===== config.mk =====
export PLATFORM = ihp-sg13g2
export DESIGN_NAME = mem_access_unit
export DESIGN_NICKNAME = d
export VERILOG_FILES = /design/src/rtl/mem_pkg.sv /design/src/rtl/mem_access_unit_load_extend.sv /design/src/rtl/mem_access_unit.sv
export SDC_FILE = /design/constraint.sdc
export NUM_CORES = 1
export LEC_CHECK = 0
export BUFFER_PORTS_ARGS = -buffer_cell sg13g2_buf_2
export CAP_MARGIN = 25
export CORE_AREA = 18 18 164 167
export CTS_BUF_LIST = sg13g2_buf_8
export DETAILED_ROUTE_END_ITERATION = 7
export DIE_AREA = 0 0 182 185
export PLACE_DENSITY = 0.6
export SYNTH_ARGS = -nofsm -noshare
export SYNTH_HDL_FRONTEND = slang
export SYNTH_SLANG_ARGS = --single-unit

===== constraint.sdc =====
create_clock -name clk -period 1.9 [get_ports clk]
set_input_delay 0 -clock clk [delete_from_list [all_inputs] [get_ports clk]]
set_output_delay 0 -clock clk [all_outputs]
set_load 0.01 [all_outputs]

===== src/rtl/mem_pkg.sv =====
// Shared definitions for the data-memory access path.
// - MODE_* : access-size encoding, common to the unit and the memory block.
// - mau_state_e : FSM encoding of mem_access_unit.
// - misaligned() : alignment check for a size / low-address pair.
package mem_pkg;

  localparam logic [1:0] MODE_BYTE    = 2'b00;
  localparam logic [1:0] MODE_HALF    = 2'b01;
  localparam logic [1:0] MODE_WORD    = 2'b10;
  localparam logic [1:0] MODE_ILLEGAL = 2'b11;

  typedef enum logic [1:0] {
    ST_IDLE    = 2'd0,
    ST_ACCESS  = 2'd1,
    ST_CAPTURE = 2'd2,
    ST_FAULT   = 2'd3
  } mau_state_e;

  // An illegal size counts as misaligned, so one check covers both faults.
  function automatic logic misaligned(input logic [1:0] size, input logic [1:0] addr_lo);
    case (size)
      MODE_BYTE: misaligned = 1'b0;
      MODE_HALF: misaligned = addr_lo[0];
      MODE_WORD: misaligned = (addr_lo != 2'b00);
      default:   misaligned = 1'b1;
    endcase
  endfunction

endpackage


===== src/rtl/mem_access_unit_load_extend.sv =====
// Combinational sign/zero extension of right-justified load data.
// Ports:
//   mem_dout  in  32  memory data, right-justified and zero-filled
//   size      in  2   access size (MODE_*)
//   uns       in  1   1 = zero-extend, 0 = sign-extend (ignored for words)
//   ext_data  out 32  extended result
module load_extend
  import mem_pkg::*;
(
  input  logic [31:0] mem_dout,
  input  logic [1:0]  size,
  input  logic        uns,
  output logic [31:0] ext_data
);

  always_comb begin
    ext_data = mem_dout;
    case (size)
      MODE_BYTE: ext_data = {{24{~uns & mem_dout[7]}},  mem_dout[7:0]};
      MODE_HALF: ext_data = {{16{~uns & mem_dout[15]}}, mem_dout[15:0]};
      default:   ext_data = mem_dout;
    endcase
  end

endmodule


===== src/rtl/mem_access_unit.sv =====
// CPU-side initiator for the byte/half/word data memory. Accepts one
// load/store per handshake, faults misaligned, illegal-size or out-of-range
// requests, drives the memory strobes for exactly one cycle and returns
// extended load data with a done pulse.
// Ports:
//   clk, clr_n             clock (rising edge), async active-low reset
//   req/we/size/uns/addr/wdata   request from the execute stage
//   ready                  unit idle (and out of reset), request can be taken
//   done/err/rdata         completion pulse, fault flag, extended load data
//   mem_addr/mem_din/mem_mode/mem_ld/mem_str/mem_sel   memory strobes
//   mem_dout               memory read data
//   fsm_state              current FSM state, for observation
//
// Handshake: a request transfers on a rising edge where req=1 and ready=1.
// The requester holds req and its fields stable until that edge; req while
// ready=0 is ignored. Exactly one done pulse follows each accepted request,
// and ready is high again during that pulse so the next request can be
// taken with no bubble.
module mem_access_unit
  import mem_pkg::*;
#(
  parameter int ADDR_WIDTH = 5
) (
  input  logic                  clk,
  input  logic                  clr_n,
  input  logic                  req,
  input  logic                  we,
  input  logic [1:0]            size,
  input  logic                  uns,
  input  logic [31:0]           addr,
  input  logic [31:0]           wdata,
  output logic                  ready,
  output logic                  done,
  output logic                  err,
  output logic [31:0]           rdata,
  output logic [ADDR_WIDTH-1:0] mem_addr,
  output logic [31:0]           mem_din,
  output logic [1:0]            mem_mode,
  output logic                  mem_ld,
  output logic                  mem_str,
  output logic                  mem_sel,
  input  logic [31:0]           mem_dout,
  output mau_state_e            fsm_state
);

  mau_state_e state, state_next;

  logic                  r_we;
  logic [1:0]            r_size;
  logic                  r_uns;
  logic [ADDR_WIDTH-1:0] r_addr;
  logic [31:0]           r_wdata;

  logic [31:0] addr_hi;
  logic        fault_in;
  logic        accept;
  logic [31:0] ext_data;

  // Any address bit above the memory's byte range makes the request fault.
  assign addr_hi  = addr >> ADDR_WIDTH;
  assign fault_in = misaligned(size, addr[1:0]) || (addr_hi != 32'd0);
  assign accept   = req && (state == ST_IDLE);

  // State register
  always_ff @(posedge clk or negedge clr_n) begin
    if (!clr_n) state <= ST_IDLE;
    else        state <= state_next;
  end

  // Next-state logic
  always_comb begin
    state_next = state;
    case (state)
      ST_IDLE:    if (req) state_next = fault_in ? ST_FAULT : ST_ACCESS;
      ST_ACCESS:  state_next = r_we ? ST_IDLE : ST_CAPTURE;
      ST_CAPTURE: state_next = ST_IDLE;
      ST_FAULT:   state_next = ST_IDLE;
      default:    state_next = ST_IDLE;
    endcase
  end

  // Outputs decoded from state only; strobes can only be high in ACCESS.
  // ready is also gated by reset so nothing is taken while clr_n is low.
  always_comb begin
    ready    = clr_n && (state == ST_IDLE);
    mem_sel  = 1'b0;
    mem_ld   = 1'b0;
    mem_str  = 1'b0;
    mem_mode = 2'b00;
    mem_addr = '0;
    mem_din  = 32'd0;
    if (state == ST_ACCESS) begin
      mem_sel  = 1'b1;
      mem_ld   = ~r_we;
      mem_str  = r_we;
      mem_mode = r_size;
      mem_addr = r_addr;
      mem_din  = r_wdata;
    end
  end

  assign fsm_state = state;

  // Request capture
  always_ff @(posedge clk or negedge clr_n) begin
    if (!clr_n) begin
      r_we    <= 1'b0;
      r_size  <= MODE_BYTE;
      r_uns   <= 1'b0;
      r_addr  <= '0;
      r_wdata <= 32'd0;
    end else if (accept) begin
      r_we    <= we;
      r_size  <= size;
      r_uns   <= uns;
      r_addr  <= addr[ADDR_WIDTH-1:0];
      r_wdata <= wdata;
    end
  end

  load_extend u_load_extend (
    .mem_dout (mem_dout),
    .size     (r_size),
    .uns      (r_uns),
    .ext_data (ext_data)
  );

  // Completion: stores finish leaving ACCESS, loads leaving CAPTURE (memory
  // data is registered on the ACCESS edge), faults leaving FAULT.
  always_ff @(posedge clk or negedge clr_n) begin
    if (!clr_n) begin
      done  <= 1'b0;
      err   <= 1'b0;
      rdata <= 32'd0;
    end else begin
      done <= ((state == ST_ACCESS) && r_we) || (state == ST_CAPTURE) || (state == ST_FAULT);
      err  <= (state == ST_FAULT);
      if (state == ST_CAPTURE) rdata <= ext_data;
    end
  end

endmodule


# Yosys cells after proc, flatten, opt, wreduce, memory -nomap -nowiden
# Index checks and enable logic that the tools add are counted.
[totals] register_bits=77 input_bits=103 wordCells=44
[classes] n_eq_ne=7 n_mux=12 n_bitwise=4 n_reduce_logical=12
[ops] cell="case mux 32 bit (2 select lines)" n=1
[ops] cell="2-to-1 mux 32 bit" n=1
[ops] cell="nonzero test 32 bit" n=1
[ops] cell="2-to-1 mux 2 bit" n=4
[ops] cell="equality test 2 x 1 -> 1 bit (second input constant)" n=3
[ops] cell="equality test 2 bit (second input constant)" n=3
[ops] cell="zero test 2 bit" n=3
[ops] cell="case mux 2 bit (3 select lines)" n=1
[ops] cell="2-to-1 mux 5 bit" n=1
[ops] cell="logical AND 1 bit" n=3
[ops] cell="logical OR 1 bit" n=3
[ops] cell="2-to-1 mux 1 bit" n=3
[ops] cell="case mux 1 bit (3 select lines)" n=1
[ops] cell="bitwise AND 1 bit" n=2
[ops] cell="!= test 2 bit (second input constant)" n=1
[ops] cell="inverter 1 bit" n=2
[ops] cell="nonzero test 2 bit" n=1
[ops] cell="OR reduction 2 bit" n=1

# Longest topological paths before layout
[depth] depth_word=6 mapped_depth=6 ltp_nobuf=4

# Hierarchy
# Synthesis repeated with hierarchy kept, for this count alone.
[unflattened] hier_cells=288 area_unflattened_um2=6814.9
[modules_own_cells] mod="mem_access_unit" n_inst=1 cells_per_inst=232 area_per_inst_um2=6141.7
[modules_own_cells] mod="load_extend" n_inst=1 cells_per_inst=56 area_per_inst_um2=673.1

# Worst setup path before layout
# OpenSTA, ideal clock, no wires.
[synth_path] kind="reg2reg" start="register state[0] (netlist: fsm_state[0])" end="register rdata[3]" setup_ns=0.122 arrival_ns=0.724 required_time_ns=1.778 slack_ns=1.054 stages_incl_launch_ff=5 synth_period_minus_slack_ns=0.846 path_cell_list="dfrbpq_1 nand2b_1 buf_4 buf_2 mux2_1"
[synth_via] elab_chain_cells=1
[synth_lines] element="from (decl)" line="mem_access_unit.sv:46" text="mau_state_e state, state_next;"
[synth_lines] element="from (signal assigned)" line="mem_access_unit.sv:67" text="else state <= state_next;"
[synth_lines] element="equality test 2 bit" line="mem_access_unit.sv:138" text="if (state == ST_CAPTURE) rdata <= ext_data;"
[synth_lines] element="to (signal assigned)" line="mem_access_unit.sv:138"
[synth_lines] element="to (decl)" line="mem_access_unit.sv:35" text="output logic [31:0] rdata,"
# No other way between the ends.
# A chain may end at the register's enable or synchronous reset.

# Worst setup path after layout
[layout_path] start="register state[0] (netlist: fsm_state[0])" end="output port mem_din[0]"
[layout_via] elab_chain_cells=2
[layout_lines] element="equality test 2 x 1 -> 1 bit" line="mem_access_unit.sv:92" text="if (state == ST_ACCESS) begin"
[layout_lines] element="2-to-1 mux 32 bit" line="mem_access_unit.sv:92"
[layout_lines] element="to (decl)" line="mem_access_unit.sv:37" text="output logic [31:0] mem_din,"
# No other way between the ends.

==> metrics.txt <==
post-synthesis cell area=6229 um^2; clock sink count=77; Worst-Margin Slew=0.2690 ns; # Taps=0; synthesized area per cell=21.19 um^2; die area=33670 um^2; pin count of the biggest net entering global routing=17; clock slew at reported path FFs=0.03 ns; core area=21440 um^2; Syn-to-layout area delta=50.16%; post-synthesis sequential area ratio=60.57%; Pleak=0.8294 uW; Initial DRC Count=151; peak per-stage delay on the critical path=0.26 ns; crit path cell chain=nand2b_1, inv_1, buf_1, buf_2, buf_1, and2_1, buf_2; Std-Cell Rows=39; Max Slew Vio Count=0; commonest non-fill, non-tap cell in the layout=buf_2; Antenna Nets Post-Route=0; Power, Total=6466 uW; CTS Root Cell=buf_8; multi-input logic area=2072 um^2; final clock skew=0.003535 ns; fillers=1294; Die W=182 um; CP Class=reg2out; initial antenna violation count=0; I/O Buffers=181; total negative slack=0 ns; fin crit share=73.28%; H-Tree Depth=4; via count=3044; crit path capture type=output port; Placement Setup Slack=0.6491 ns; hpwl dp=12510 um; clock buffer depth=2; max-fanout violation count=1; synth top area cells=dfrbpq_1 (61%), mux2_1 (14%), and2_1 (6.1%); unrepaired setup endpoints after global routing=no; hold crit path type=in2reg; worst-path fanout max=8; fin nets=680; share of cells above drive strength 1=34.95%; final setup margin=0.5076 ns; overall routing resource usage=6.622%; WL/cell=28.31 um; status=finished, violations left; register area=3772 um^2; total CTS buffers=17; Yosys cell types=22; Synthesis Warnings=1; startpoint type of the worst setup path=flip-flop; vias in the first global route=3422; Avg Vias per Cell=5.266; Antenna Cells=0; First-pass DRT Iterations=4; Worst Hold Depth=3; Syn Inst Count=294; # DRC=0; fin crit period=1.392 ns; worst path arrival time=1.39 ns; Setup Viol. Count Final=0; Worst slew margin=89.27%; post-synthesis register bit count=77; area leader, netlist=dfrbpq_1; Max Fclk=0.7182 GHz; Post-CTS Resized=0; global-route wire length before repair=24660 um; clock latency on the worst-skew pair=0.22 ns; GP Congestion=0.6053; grt ovf=0; final wirelength=16360 um; commonest non-fill, non-tap cells in the layout=buf_2 (183), dfrbpq_1 (77), dlygate4sd3_1 (65), mux2_1 (47), and2_1 (42); Yosys top cell area share=60.57%; violated checks=max-fanout violations; Crit path required time=1.90 ns; Reg2Reg Depth=5; Final Hold Viols=0; Initial Util=29.05%; TritonCTS clock tree=built; # Max-Cap Violations=0; Synth Net Count=397; power density over the cells=691.3 nW/um^2; Die Y=185 um; Ports=182; Peak supply drop=5.421 mV; CP max-delay cell=dfrbpq_1
-- power by group --
| group | total, uW | switching, uW | internal, uW |
|---|---|---|---|
| clock network | 1080 | 424 | 655 |
| registers | 3580 | 295 | 3280 |
| logic | 1810 | 808 | 1000 |
-- worst paths after layout --
kind / start / to / slack, ns
setup / recovery: fsm_state[0] / mem_din[0] / 0.51
hold / removal: mem_dout[7] / rdata[7] / 0.01
setup reg to reg: fsm_state[0] / r_wdata[14] / 0.67
hold reg to reg: rdata[28] / rdata[28] / 0.29
max in group asynchronous: clr_n / r_addr[4] / 1.32
min in group asynchronous: clr_n / done / 0.02
-- cell usage after synthesis --
library cell,instances
or4_1,1
nor3_1,2
nor2_2,1
dfrbpq_1,77
mux2_1,47
nand2_1,22
buf_4,5
a21o_1,8
nor4_1,7
or2_1,1
nand4_1,1
inv_1,20
a21oi_1,9
o21ai_1,14
a21oi_2,1
buf_8,5
nand2b_1,2
nor2_1,3
a22oi_1,16
buf_2,7
and2_1,42
buf_1,3
-- per-layer routing --
layer	up-vias	track usage (%)	routed length (um)
Metal3	36	10.83	7575
Metal1	1629	-	-
Metal5	-	0	0
Metal2	1379	16.34	8624
Metal4	0	0	164
-- registers in the layout, summed over array words and instances, names as in the netlist --
name / cells
done: 1
fsm_state: 2
r_addr: 5
rdata: 32
r_size: 2
r_uns: 1
r_wdata: 32
r_we: 1
err: 1
-- worst max-delay path: cells and delay by family, from the launching register on --
| family | cells | cell delay (ns) |
|---|---|---|
| buffers and inverters | 5 | 0.67 |
| and+or+nand+nor | 2 | 0.24 |
| DFF | 1 | 0.26 |
-- through the flow --
stage / area (um^2) / utilization, % / cells / hold slack [ns]
final: 9353 / 43.62 / 578 / 0.01474
after global routing: 9353 / 43.62 / 578 / 0.009627
after CTS: 9353 / 43.62 / 578 / 0.004238
after detailed placement: 7875 / 36.73 / 493 / 0.1733
after global placement: 7875 / 36.73 / 493 / 0.1697
after floorplan: 6229 / - / 294 / 0.07071
-- cell type report --
class,instances,share of cell area (%)
repair buffers,284,31.89
flip-flops and latches,77,40.33
clock buffers,17,4.287
clock inverters,3,0.1746
multi-input cells,177,22.15
inverters,20,1.164
-- logic make-up after synthesis --
logic type / after synthesis / share of synthesized area (%)
AO/OA/AOI/OAI: 48 / 8.002
buffers and inverters: 40 / 6.176
flip-flops: 77 / 60.57
multiplexers: 47 / 13.69
AND/OR/NAND/NOR: 82 / 11.57
-- timing repair --
action | CTS | global route
hold buffers | 65 | 0
setup buffers | 0 | 0
hold endpoints to repair | 65 | 0
Note: power is estimated with default switching activity, not from simulation.
